File: src/rtl/seg_scan_ctrl.sv
// Four-digit multiplexed seven-segment scan controller.
// Blanks each slot, suppresses leading zeros, commits new data per frame.
//
// Ports:
//   i_clk          clock, rising edge
//   i_rst          asynchronous reset, active low
//   i_value[15:0]  four hex nibbles, digit0 = [3:0]
//   i_dp[3:0]      decimal point per digit, 1 = lit
//   i_blank_lz     leading-zero suppression enable
//   i_load         capture value/dp/blank_lz into pending
//   o_load_ack     pulse when pending data becomes active
//   o_digitSelect  digit enables, active low
//   o_seg          segments {g,f,e,d,c,b,a}, active low
//   o_dp           decimal point segment, active low
//   o_frame        pulse at each frame start
module seg_scan_ctrl #(
  parameter int SCAN_DIV     = 50000,
  parameter int BLANK_CYCLES = 500
) (
  input  logic        i_clk,
  input  logic        i_rst,
  input  logic [15:0] i_value,
  input  logic [3:0]  i_dp,
  input  logic        i_blank_lz,
  input  logic        i_load,
  output logic        o_load_ack,
  output logic [3:0]  o_digitSelect,
  output logic [6:0]  o_seg,
  output logic        o_dp,
  output logic        o_frame
);

  localparam int CW =
    (SCAN_DIV > 1) ? $clog2(SCAN_DIV) : 1;

  localparam logic [CW-1:0] SLOT_LAST =
    CW'(SCAN_DIV - 1);

  localparam logic [CW-1:0] BLANK_N =
    CW'(BLANK_CYCLES);

  typedef struct packed {
    logic [15:0] value;
    logic [3:0]  dp;
    logic        lz;
  } disp_t;

  typedef enum logic [0:0] {
    ST_BLANK,
    ST_SHOW
  } state_t;

  localparam state_t ST_RST =
    (BLANK_CYCLES > 0) ? ST_BLANK : ST_SHOW;

  // Scan position and slot phase
  logic [CW-1:0] slot_q;
  logic [CW-1:0] slot_d;
  logic [1:0]    idx_q;
  logic [1:0]    idx_d;
  state_t        state_q;
  state_t        state_d;

  // Data path
  disp_t act_q;
  disp_t pend_q;
  logic  pend_vld_q;
  logic  commit_q;
  logic  started_q;

  // Combinational decode
  logic       last_slot;
  logic       wrap;
  logic [3:0] nib;
  logic [3:0] lz_sup;
  logic [3:0] sel_d;
  logic [6:0] seg_d;
  logic       dp_d;
  logic       frame_d;

  function automatic logic [6:0] hex7(
    input logic [3:0] n
  );
    logic [6:0] s;
    s = 7'h7F;
    unique case (n)
      4'h0: s = 7'b1000000;
      4'h1: s = 7'b1111001;
      4'h2: s = 7'b0100100;
      4'h3: s = 7'b0110000;
      4'h4: s = 7'b0011001;
      4'h5: s = 7'b0010010;
      4'h6: s = 7'b0000010;
      4'h7: s = 7'b1111000;
      4'h8: s = 7'b0000000;
      4'h9: s = 7'b0010000;
      4'hA: s = 7'b0001000;
      4'hB: s = 7'b0000011;
      4'hC: s = 7'b1000110;
      4'hD: s = 7'b0100001;
      4'hE: s = 7'b0000110;
      4'hF: s = 7'b0001110;
      default: s = 7'h7F;
    endcase
    return s;
  endfunction

  // Next scan position and slot phase
  always_comb begin
    last_slot = (slot_q == SLOT_LAST);
    wrap      = last_slot && (idx_q == 2'd3);
    slot_d    = last_slot ? '0 : slot_q + CW'(1);
    idx_d     = last_slot ? idx_q + 2'd1 : idx_q;
    state_d   = (slot_d < BLANK_N) ? ST_BLANK
                                   : ST_SHOW;
  end

  always_ff @(posedge i_clk or negedge i_rst) begin
    if (!i_rst) begin
      slot_q  <= '0;
      idx_q   <= '0;
      state_q <= ST_RST;
    end else begin
      slot_q  <= slot_d;
      idx_q   <= idx_d;
      state_q <= state_d;
    end
  end

  // Active nibble of the current slot
  always_comb begin
    nib = 4'h0;
    unique case (idx_q)
      2'd0: nib = act_q.value[3:0];
      2'd1: nib = act_q.value[7:4];
      2'd2: nib = act_q.value[11:8];
      2'd3: nib = act_q.value[15:12];
      default: nib = 4'h0;
    endcase
  end

  // A digit is suppressed only if it and every
  // higher digit are zero; digit 0 always shows.
  always_comb begin
    lz_sup    = 4'b0000;
    lz_sup[3] = act_q.lz &&
                (act_q.value[15:12] == 4'h0);
    lz_sup[2] = lz_sup[3] &&
                (act_q.value[11:8] == 4'h0);
    lz_sup[1] = lz_sup[2] &&
                (act_q.value[7:4] == 4'h0);
  end

  // Output decode; anything but SHOW is blank
  always_comb begin
    sel_d   = 4'b1111;
    seg_d   = 7'h7F;
    dp_d    = 1'b1;
    frame_d = started_q &&
              (slot_q == '0) &&
              (idx_q == 2'd0);
    unique case (state_q)
      ST_SHOW: begin
        sel_d = ~(4'b0001 << idx_q);
        seg_d = lz_sup[idx_q] ? 7'h7F
                              : hex7(nib);
        dp_d  = ~act_q.dp[idx_q];
      end
      default: begin
        sel_d = 4'b1111;
        seg_d = 7'h7F;
        dp_d  = 1'b1;
      end
    endcase
  end

  always_ff @(posedge i_clk or negedge i_rst) begin
    if (!i_rst) begin
      o_digitSelect <= 4'b1111;
      o_seg         <= 7'h7F;
      o_dp          <= 1'b1;
      o_frame       <= 1'b0;
      o_load_ack    <= 1'b0;
    end else begin
      o_digitSelect <= sel_d;
      o_seg         <= seg_d;
      o_dp          <= dp_d;
      o_frame       <= frame_d;
      // commit_q is set on the wrap edge, so the
      // ack lands with the frame pulse.
      o_load_ack    <= commit_q;
    end
  end

  // Pending / active data; a load on the commit
  // edge refills pending after the old data moves.
  always_ff @(posedge i_clk or negedge i_rst) begin
    if (!i_rst) begin
      act_q      <= '0;
      pend_q     <= '0;
      pend_vld_q <= 1'b0;
      commit_q   <= 1'b0;
      started_q  <= 1'b0;
    end else begin
      commit_q <= wrap && pend_vld_q;
      if (wrap) begin
        started_q <= 1'b1;
      end
      if (wrap && pend_vld_q) begin
        act_q <= pend_q;
      end
      if (i_load) begin
        pend_q     <= '{value: i_value,
                        dp:    i_dp,
                        lz:    i_blank_lz};
        pend_vld_q <= 1'b1;
      end else if (wrap) begin
        pend_vld_q <= 1'b0;
      end
    end
  end

endmodule

File: config.mk
export PLATFORM = ihp-sg13g2
export DESIGN_NAME = seg_scan_ctrl
export DESIGN_NICKNAME = d
export VERILOG_FILES = /design/src/rtl/seg_scan_ctrl.sv
export SDC_FILE = /design/constraint.sdc
export NUM_CORES = 1
export LEC_CHECK = 0
export BUFFER_PORTS_ARGS = -buffer_cell sg13g2_buf_2
export CORE_MARGIN = 25
export CORE_UTILIZATION = 53
export CTS_BUF_LIST = sg13g2_buf_8
export DETAILED_ROUTE_END_ITERATION = 8
export GPL_ROUTABILITY_DRIVEN = 0
export PLACE_DENSITY = 0.79
export SLEW_MARGIN = 15
export SYNTH_ARGS = -nofsm -noshare
export SYNTH_HDL_FRONTEND = slang
export SYNTH_SLANG_ARGS = --single-unit
File: constraint.sdc
create_clock -name i_clk -period 1.3 [get_ports i_clk]
set_input_delay 0.195 -clock i_clk [delete_from_list [all_inputs] [get_ports i_clk]]
set_output_delay 0.195 -clock i_clk [all_outputs]
set_load 0.05 [all_outputs]
==> results of run 1 <==
power breakdown:
group / switching (mW) / internal (mW)
Sequential: 0.0236 / 3.29
Clock: 0.566 / 0.953
Combinational: 0.0516 / 0.0650
Total: 0.641 / 4.31
worst max-delay path: cells and delay by family (launching register included):
family | cells | cell delay [ns]
DFF | 1 | 0.19
muxes | 1 | 0.14
buffers and inverters | 2 | 0.22
and+or+nand+nor | 4 | 0.53
cells in the final DEF (no fill, tap or decap), drive strengths merged:
cell	n
or2	1
xnor2	12
a21oi	3
a221oi	6
nor2b	4
mux4	5
nand4	4
nor2	16
inv	23
nand2	13
buf	109
nor4	9
dfrbpq	78
mux2	44
a22oi	2
nand3	10
a21o	2
and4	4
and2	6
and3	3
o21ai	5
nor3	6
nand2b	5
xor2	6
or3	1
per-layer routing:
metal | GRT usage [%] | vias up | routed length, µm
Metal1 | - | 1246 | -
Metal2 | 13.3 | 999 | 4890
Metal3 | 8.51 | 39 | 4200
Metal4 | 0 | 0 | 207
Metal5 | 0 | - | 0
worst min path at each step:
stage / start / to / slack (ns) / depth (start not counted)
after detailed placement: commit_q$_DFF_PN0_ / o_load_ack$_DFF_PN0_ / 0.19 / 0
after global placement: commit_q$_DFF_PN0_ / o_load_ack$_DFF_PN0_ / 0.19 / 0
after global routing: i_rst / pend_q[4]$_DFFE_PN0P_ / 0.14 / 1
after CTS: i_rst / pend_q[4]$_DFFE_PN0P_ / 0.14 / 1
after floorplan: commit_q$_DFF_PN0_ / o_load_ack$_DFF_PN0_ / 0.18 / 0
final: i_rst / pend_q[4]$_DFFE_PN0P_ / 0.15 / 1
kinds of logic (layout without fill, tap and decap cells):
kind of cell | Yosys count | after routing | share of synthesized area, %
AO/OA/AOI/OAI | 18 | 18 | 3.30
buffers and inverters | 35 | 132 | 3.74
flip-flops | 78 | 78 | 61.0
multiplexers | 49 | 49 | 15.8
AND/OR/NAND/NOR | 82 | 82 | 12.0
XOR/XNOR | 18 | 18 | 4.17
cells in the mapped netlist:
library cell	number	area [µm²]
a21o_1	2	25.4
a21oi_1	3	27.2
a221oi_1	6	87.1
a22oi_1	2	21.7
and2_1	6	54.4
and3_1	2	25.4
and3_2	1	12.7
and4_1	4	58.1
buf_1	10	72.6
buf_2	2	18.1
buf_4	2	29.0
dfrbpq_1	78	3820
inv_1	21	114
mux2_1	44	798
mux4_1	5	191
nand2_1	13	94.3
nand2b_1	5	45.4
nand3_1	10	90.7
nand4_1	4	43.5
nor2_1	16	116
nor2b_1	4	36.3
nor3_1	6	54.4
nor4_1	9	98.0
o21ai_1	5	45.4
or2_1	1	9.07
or3_1	1	12.7
xnor2_1	12	174
xor2_1	6	87.1
state kept, by name (all words and copies together), names as in the netlist:
| name | flops |
|---|---|
| act_q | 21 |
| o_dp | 1 |
| pend_q | 21 |
| o_frame | 1 |
| o_seg | 7 |
| commit_q | 1 |
| state_q | 1 |
| idx_q | 2 |
| started_q | 1 |
| o_load_ack | 1 |
| o_digitSelect | 4 |
| pend_vld_q | 1 |
| slot_q | 16 |
metrics by stage:
step           setup WS (ns)  TNS (ns)  util [%]  hold WS [ns]  instances
6_report               0.113         0      64.6         0.153        377
5_1_grt             -0.00922   -0.0144      64.6         0.136        377
4_1_cts               0.0144         0      63.8         0.140        375
3_5_place_dp          0.0161         0      60.2         0.190        355
3_3_place_gp          0.0358         0      60.1         0.186        354
2_1_floorplan         0.0489         0         -         0.184        280
area by class of cell:
class                           count  area (µm²)  share of cell area, %
Timing Repair Buffer               92         775                   10.5
Inverter                           21         114                   1.55
Clock buffer                       17         401                   5.43
Sequential cell                    78        3820                   51.8
Clock inverter                      2        10.9                  0.147
Multi-Input combinational cell    167        2260                   30.6
repair_timing:
| item | in CTS | in global routing |
|---|---|---|
| resized for setup | 0 | 11 |
| setup endpoints to repair | 2 | 28 |
| setup buffers | 1 | 2 |
| pin swaps | 1 | 4 |
| endpoints found under the hold margin | 0 | 0 |
==> impl_metrics.py, run 1 <==
metrics = {
    "run_status": {
        "status": "complete, but fails checks",
        "violations": "fanout limit",
    },
    "global_route": {
        "grt_pass1_vias": 2369,
        "grt_max_degree": 17,
        "overflow": 0,
        "grt_pass1_wl_mm": 15.2,
        "grt_antenna_before_repair": 0,
        "grt_util_all_layers_pct": 5.32,
    },
    "place": {
        "dp_hpwl_mm": 7.38,
        "placed_cell_area_um2": 6880,
        "port_buffers": 37,
    },
    "setup_path": {
        "cp.required_ns": 1.40,
        "cp-startpoint": "slot_q[4]$_DFF_PN0_",
        "endpoint": "act_q[16]$_DFFE_PN0P_",
        "cpMaxStageDelayCell": "dfrbpq_1",
        "cp_common_cell": "buf_4",
        "slowest_delay_ns": 0.19,
        "critPathArrivalTime_ns": 1.29,
        "cp-start-kind": "flip-flop",
        "r2r_start": "slot_q[4]$_DFF_PN0_",
        "crit_type": "reg -> reg",
        "worstPathCellList": "nor4_2 > and3_2 > and2_1 > nand4_1 > buf_4 > buf_4 > mux2_1",
        "reg2reg_depth": 7,
        "cp-end-kind": "flip-flop",
        "r2r_setup_slack_ns": 0.11,
        "r2r_end": "act_q[16]$_DFFE_PN0P_",
        "cp_max_fo": 6,
    },
    "logic_synthesis": {
        "syn_area_per_cell_um2": 22.4,
        "synthCells": 280,
        "synth.distinct_cells": 28,
        "synth_warnings": 1,
        "yosys_register_bits": 78,
        "netlist_area_um2": 6260,
        "syn-num-nets": 304,
        "yosysSeqAreaShare_pct": 61.0,
    },
    "routing": {
        "drt-initial-drc-count": 159,
        "finalWirelength_mm": 9.30,
        "ant_nets": 0,
        "wire_per_inst_um": 24.7,
        "post_drt_via_cell_ratio": 6.06,
        "drtPass1Iterations": 5,
        "drc": 0,
        "num_vias": 2284,
    },
    "cts": {
        "root_buffer": "buf_8",
        "htree_levels": 4,
        "cts_inserted_buffers": 17,
        "clkSinkCount": 78,
        "clockBufferDepth": 2,
        "cts_tree": "done",
        "holdBufCountCts": 0,
        "clk_pin_slew_ns": 0.03,
        "clkLatencyLatePin_ns": 0.22,
    },
    "cells_and_area": {
        "diodes": 0,
        "finalNetCount": 401,
        "n_fill_cell": 544,
        "syn2layout_area_growth_pct": 17.9,
        "drive_gt1_share_pct": 19.1,
        "finish.instance_area_um2": 7380,
    },
    "floorplanning": {
        "dieArea_um2": 25200,
        "coreArea_um2": 11400,
        "num_rows": 28,
        "start_util_pct": 54.8,
        "fp.dieH_um": 159,
        "die-width_um": 159,
        "pin_count": 38,
        "nWellTaps": 0,
    },
    "sta": {
        "fmax_mhz": 842,
        "setup_viol": 0,
        "drv_slew": 0,
        "min_period_over_period_pct": 91.3,
        "maxSlewHeadroom_pct": 90.8,
        "hold_viol": 0,
        "worst_pin_slew_ns": 0.230,
        "fin_skew_ns": 0.00311,
        "final.min_clock_period_ns": 1.19,
        "drv_fanout": 1,
    },
    "pwr": {
        "p_total_mw": 4.95,
        "power.density_nw_per_um2": 670,
        "ir_drop_uv": 4660,
        "p_leak_nw": 298,
    },
    "flow_run": {
        "cap_violations": 0,
    },
    "min_path": {
        "hp-class": "in -> async",
    },
}
Power figures use the tool's default switching activity.
==> run 2, diff against run 1 <==
--- a/config.mk
+++ b/config.mk
@@ -11,7 +11,7 @@
 export CTS_BUF_LIST = sg13g2_buf_8
 export DETAILED_ROUTE_END_ITERATION = 8
 export GPL_ROUTABILITY_DRIVEN = 0
-export PLACE_DENSITY = 0.79
+export PLACE_DENSITY = 0.76
 export SLEW_MARGIN = 15
 export SYNTH_ARGS = -nofsm -noshare
 export SYNTH_HDL_FRONTEND = slang
==> run 2 against run 1 <==
Effect of this change: the flow still finishes with violations (fanout limit); register-to-register slack about the same; clock skew about the same; combinational power about the same; sequential share of layout area increased by 0.074 points; fmax decreased by 0.66%; wire length increased by 0.15%; non-clock buffer count decreased by 4; critical path type unchanged; highest routed layer unchanged.
==> impl_metrics.py, run 2 (synthesis results as in run 1) <==
metrics = {
    "sta": {
        "hold_viol": 0,
        "fin_skew_ns": 0.00262,
        "rsz0062_at_grt": "yes",
        "drv_slew": 0,
        "min_period_over_period_pct": 92.0,
        "fmax_mhz": 837,
        "worst_pin_slew_ns": 0.233,
        "maxSlewHeadroom_pct": 90.7,
        "timing.hold.ws_ns": 0.158,
        "fin_ws_ns": 0.105,
        "setup_viol": 0,
        "drv_fanout": 1,
        "final.min_clock_period_ns": 1.20,
    },
    "place": {
        "dp_hpwl_mm": 7.09,
        "place_ws_ns": 0.0170,
        "port_buffers": 37,
    },
    "pwr": {
        "p_clk_share_pct": 30.8,
        "power_frac_comb_pct": 2.3,
        "p_total_mw": 4.95,
        "power_switching_mw": 0.641,
        "power.density_nw_per_um2": 670,
        "p_leak_nw": 300,
        "p_int_mw": 4.31,
        "power_frac_seq_pct": 66.9,
        "ir_drop_uv": 5340,
        "swShare_pct": 12.9,
    },
    "run_status": {
        "violations": "fanout limit",
        "status": "complete, but fails checks",
    },
    "min_path": {
        "hp-class": "in -> reg",
    },
    "cts": {
        "holdBufCountCts": 0,
        "cts_inserted_buffers": 17,
        "clkSinkCount": 78,
        "clockBufferDepth": 2,
        "cts_tree": "done",
        "clk_pin_slew_ns": 0.03,
        "clkLatencyLatePin_ns": 0.22,
        "root_buffer": "buf_8",
        "htree_levels": 4,
    },
    "global_route": {
        "grt_pass1_wl_mm": 14.9,
        "overflow": 0,
        "grt_max_degree": 17,
        "grt_util_all_layers_pct": 5.22,
        "grt_pass1_vias": 2411,
        "grt_antenna_before_repair": 0,
    },
    "cells_and_area": {
        "n_fill_cell": 540,
        "syn2layout_area_growth_pct": 17.9,
        "drive_gt1_share_pct": 19.6,
        "largest_registers": "act_q: 21 flops, pend_q: 21 flops, slot_q: 16 flops",
        "diodes": 0,
        "finalNetCount": 397,
        "final_common_cell": "dfrbpq_1",
        "layout_common_cells": "dfrbpq_1 (74), mux2_1 (44), buf_2 (41), buf_1 (41), inv_1 (23)",
    },
    "setup_path": {
        "cp.required_ns": 1.40,
        "cp_max_fo": 8,
        "cp-end-kind": "flip-flop",
        "cp-start-kind": "flip-flop",
        "critPathArrivalTime_ns": 1.30,
        "crit_type": "reg -> reg",
    },
    "routing": {
        "ant_nets": 0,
        "wl_metal4_um": 219,
        "drtPass1Iterations": 4,
        "finalWirelength_mm": 9.31,
        "drt-initial-drc-count": 137,
        "wl_metal2_mm": 4.75,
        "drc": 0,
        "post_drt_via_cell_ratio": 6.11,
        "wl_metal3_mm": 4.34,
        "num_vias": 2278,
        "wire_per_inst_um": 25.0,
    },
    "floorplanning": {
        "nWellTaps": 0,
        "num_rows": 28,
        "dieArea_um2": 25200,
        "coreArea_um2": 11400,
        "start_util_pct": 54.8,
        "pin_count": 38,
        "fp.dieH_um": 159,
        "die-width_um": 159,
    },
    "flow_run": {
        "cap_violations": 0,
    },
}
## run 2: power by group through the flow
stage,sequential [mW],combinational [mW],clock (mW)
after floorplan,3.33,0.0477,0
after global placement,3.34,0.113,0
after detailed placement,3.34,0.117,0
after CTS,3.31,0.118,1.56
after global routing,3.31,0.128,1.65
final,3.31,0.116,1.52
## run 2: critical path: stages, from the launching register on
cell,delay (ns)
dfrbpq_1,0.22
nor2_1,0.11
and3_2,0.17
and2_1,0.11
nand4_1,0.13
buf_4,0.12
buf_8,0.09
mux2_1,0.13
## run 2: metal layers
layer | vias to the layer above | track usage (%) | part of all wire [%]
Metal5 | - | 0 | 0
Metal4 | 0 | 0 | 2.4
Metal3 | 35 | 8.81 | 47
Metal2 | 1012 | 12.5 | 51
Metal1 | 1231 | - | -
## run 2: path summary, 6_finish.rpt
kind	start	endpoint	slack, ns	cells after the start
min in group asynchronous	i_rst	o_seg[3]$_DFF_PN1_	0.23	1
hold / removal	i_value[7]	pend_q[12]$_DFFE_PN0P_	0.16	2
setup reg to reg	slot_q[10]$_DFF_PN0_	act_q[15]$_DFFE_PN0P_	0.10	7
setup / recovery	slot_q[10]$_DFF_PN0_	act_q[15]$_DFFE_PN0P_	0.10	7
hold reg to reg	commit_q$_DFF_PN0_	o_load_ack$_DFF_PN0_	0.20	0
max in group asynchronous	i_rst	pend_q[11]$_DFFE_PN0P_	0.70	3
## run 2: timing repair
action / CTS / global route
gates cloned: 0 / 0
pin swaps: 0 / 6
endpoints found under the setup margin: 3 / 18
setup buffers: 0 / 7
gates resized for setup: 2 / 10
## run 2: cell type report
cell class / instances / area (µm²) / area share [%]
multi-input combinational: 167 / 2240 / 30.4
inverter: 21 / 114 / 1.55
sequential: 78 / 3830 / 51.9
clock inverter: 2 / 10.9 / 0.147
timing repair buffer: 88 / 784 / 10.6
clock buffer: 17 / 401 / 5.43
## run 2: stage by stage
step / cell area [µm²] / setup TNS, ns / std cells / util [%]
after floorplan: 6260 / 0 / 280 / -
after global placement: 6850 / 0 / 347 / 59.9
after detailed placement: 6850 / 0 / 347 / 59.9
after CTS: 7280 / 0 / 366 / 63.7
after global routing: 7380 / -0.104 / 373 / 64.6
final: 7380 / 0 / 373 / 64.6
==> run 3, diff against run 2 <==
==> constraint.sdc (replaced) <==
create_clock -name i_clk -period 1 [get_ports i_clk]
set_input_delay 0.05 -clock i_clk [delete_from_list [all_inputs] [get_ports i_clk]]
set_output_delay 0.05 -clock i_clk [all_outputs]
set_load 0.05 [all_outputs]
==> run 3 against run 2 <==
Effect of this change: the flow finishes with violations (fanout limit, setup timing); sequential share of layout area shrank 6.0 points; non-clock buffer count increased by 67; cell count rose by 21%; global-route usage rose by 0.81 points; cell area increased by 13%; largest cell class unchanged; largest power group unchanged; highest routed layer is now Metal5.
==> impl_metrics.py, run 3 (synthesis results as in run 1) <==
metrics = {
    "cts": {
        "clockBufferDepth": 2,
        "cts_inserted_buffers": 17,
        "clk_pin_slew_ns": 0.03,
        "clkSinkCount": 78,
        "htree_levels": 4,
        "clkLatencyLatePin_ns": 0.23,
        "root_buffer": "buf_8",
        "cts_tree": "done",
    },
    "routing": {
        "drt-initial-drc-count": 173,
        "num_vias": 2621,
        "finalWirelength_mm": 11.3,
        "drtPass1Iterations": 4,
        "post_drt_via_cell_ratio": 5.79,
        "wire_per_inst_um": 25.0,
        "drc": 0,
        "ant_nets": 0,
    },
    "global_route": {
        "grt_antenna_before_repair": 0,
        "gr-usage-metal4_pct": 0.193,
        "grt.busiest_layer": "Metal2",
        "grt_pass1_vias": 2671,
        "gr-usage-metal3_pct": 9.15,
        "grt_pass1_wl_mm": 17.4,
        "grt_max_degree": 17,
        "overflow": 0,
        "grt_util_all_layers_pct": 6.04,
        "metal2_usage_pct": 15.5,
    },
    "setup_path": {
        "cp_common_cell": "nand4_1",
        "cp.required_ns": 1.10,
        "worstPathCellList": "nand4_1 > buf_2 > nor3_2 > and2_2 > nand4_1 > buf_4 > buf_8 > mux2_1",
        "r2r_setup_slack_ns": -0.22,
        "r2r_start": "slot_q[2]$_DFF_PN0_",
        "crit_type": "reg -> reg",
        "r2r_end": "act_q[1]$_DFFE_PN0P_",
        "cp-end-kind": "flip-flop",
        "cp_max_fo": 7,
        "cp-start-kind": "flip-flop",
        "reg2reg_depth": 8,
        "critPathArrivalTime_ns": 1.32,
        "slowest_delay_ns": 0.19,
        "cpMaxStageDelayCell": "dfrbpq_2",
        "crit_family": "simple AND/OR/NAND/NOR gates",
        "path_buf_inv": 3,
    },
    "place": {
        "port_buffers": 37,
        "dp_hpwl_mm": 7.78,
        "placed_cell_area_um2": 7260,
    },
    "floorplanning": {
        "nWellTaps": 0,
        "num_rows": 28,
        "fp.dieH_um": 159,
        "start_util_pct": 54.8,
        "die-width_um": 159,
        "dieArea_um2": 25200,
        "pin_count": 38,
        "coreArea_um2": 11400,
    },
    "cells_and_area": {
        "n_fill_cell": 458,
        "finish.instance_area_um2": 8370,
        "drive_gt1_share_pct": 27.4,
        "largest_registers": "act_q: 21 flops, pend_q: 21 flops, slot_q: 16 flops",
        "diodes": 0,
        "layout_common_cells": "dfrbpq_1 (68), buf_2 (61), buf_1 (60), mux2_1 (44), inv_1 (35)",
        "finalNetCount": 464,
        "final_common_cell": "dfrbpq_1",
        "syn2layout_area_growth_pct": 33.6,
    },
    "run_status": {
        "violations": "fanout limit, setup timing",
        "status": "complete, but fails checks",
    },
    "pwr": {
        "power.density_nw_per_um2": 792,
        "ir_drop_uv": 9390,
        "p_leak_nw": 262,
        "p_total_mw": 6.63,
    },
    "sta": {
        "worst_pin_slew_ns": 0.246,
        "fin_ws_ns": -0.216,
        "maxSlewHeadroom_pct": 90.2,
        "hold_viol": 0,
        "min_period_over_period_pct": 122,
        "drv_fanout": 1,
        "final.min_clock_period_ns": 1.22,
        "fin_skew_ns": 0.0133,
        "drv_slew": 0,
        "fmax_mhz": 823,
        "setup_viol": 44,
        "rsz0062_at_grt": "yes",
    },
    "min_path": {
        "worstHoldStart": "i_dp[3]",
        "hold_end": "pend_q[4]$_DFFE_PN0P_",
        "hold_depth": 2,
        "hp-class": "in -> reg",
    },
    "flow_run": {
        "cap_violations": 0,
    },
}
-- run 3: power breakdown --
group,switching [mW],internal (mW)
sequential,0.0300,4.28
combinational,0.0747,0.121
clock,0.844,1.28
total,0.949,5.68
-- run 3: how the worst max path moves through the flow --
stage,start,to,slack (ns),cells past startpoint
2_1_floorplan,slot_q[0]$_DFF_PN0_,act_q[18]$_DFFE_PN0P_,-0.17,7
3_3_place_gp,slot_q[0]$_DFF_PN0_,state_q$_DFF_PN0_,-0.16,6
3_5_place_dp,slot_q[2]$_DFF_PN0_,state_q$_DFF_PN0_,-0.19,7
4_1_cts,slot_q[0]$_DFF_PN0_,act_q[1]$_DFFE_PN0P_,-0.14,8
5_1_grt,slot_q[3]$_DFF_PN0_,act_q[1]$_DFFE_PN0P_,-0.26,8
6_report,slot_q[2]$_DFF_PN0_,act_q[1]$_DFFE_PN0P_,-0.22,8
-- run 3: metrics by stage --
step	TNS (ns)	setup slack, ns	util, %	hold slack (ns)	cells
after global placement	-4.66	-0.158	63.6	0.184	390
after global routing	-8.57	-0.259	73.2	0.00777	453
final	-6.66	-0.216	73.2	0.0185	453
after floorplan	-3.78	-0.168	-	0.147	280
after CTS	-3.97	-0.138	71.4	0.0000158	445
after detailed placement	-6.16	-0.193	63.6	0.188	390
-- run 3: repair_timing --
item | CTS | global route
pin swaps | 17 | 6
resized for setup | 34 | 16
setup buffers | 12 | 4
endpoints found under the setup margin | 43 | 48
hold buffers | 12 | 5
hold endpoints to repair | 12 | 5
-- run 3: final cells by class --
type,instances,area (µm²),share of cell area [%]
sequential,78,3840,45.9
multi-input combinational,167,2300,27.5
timing repair buffer,155,1630,19.5
clock buffer,17,401,4.79
inverter,21,116,1.39
clock inverter,15,81.6,0.976
-- run 3: layer usage --
layer   up-vias  part of all wire, %  routed length (µm)
Metal3       82                   41                4650
Metal5        -                0.044                   5
Metal4        2                  4.0                 453
Metal1     1370                    -                   -
Metal2     1167                   55                6210
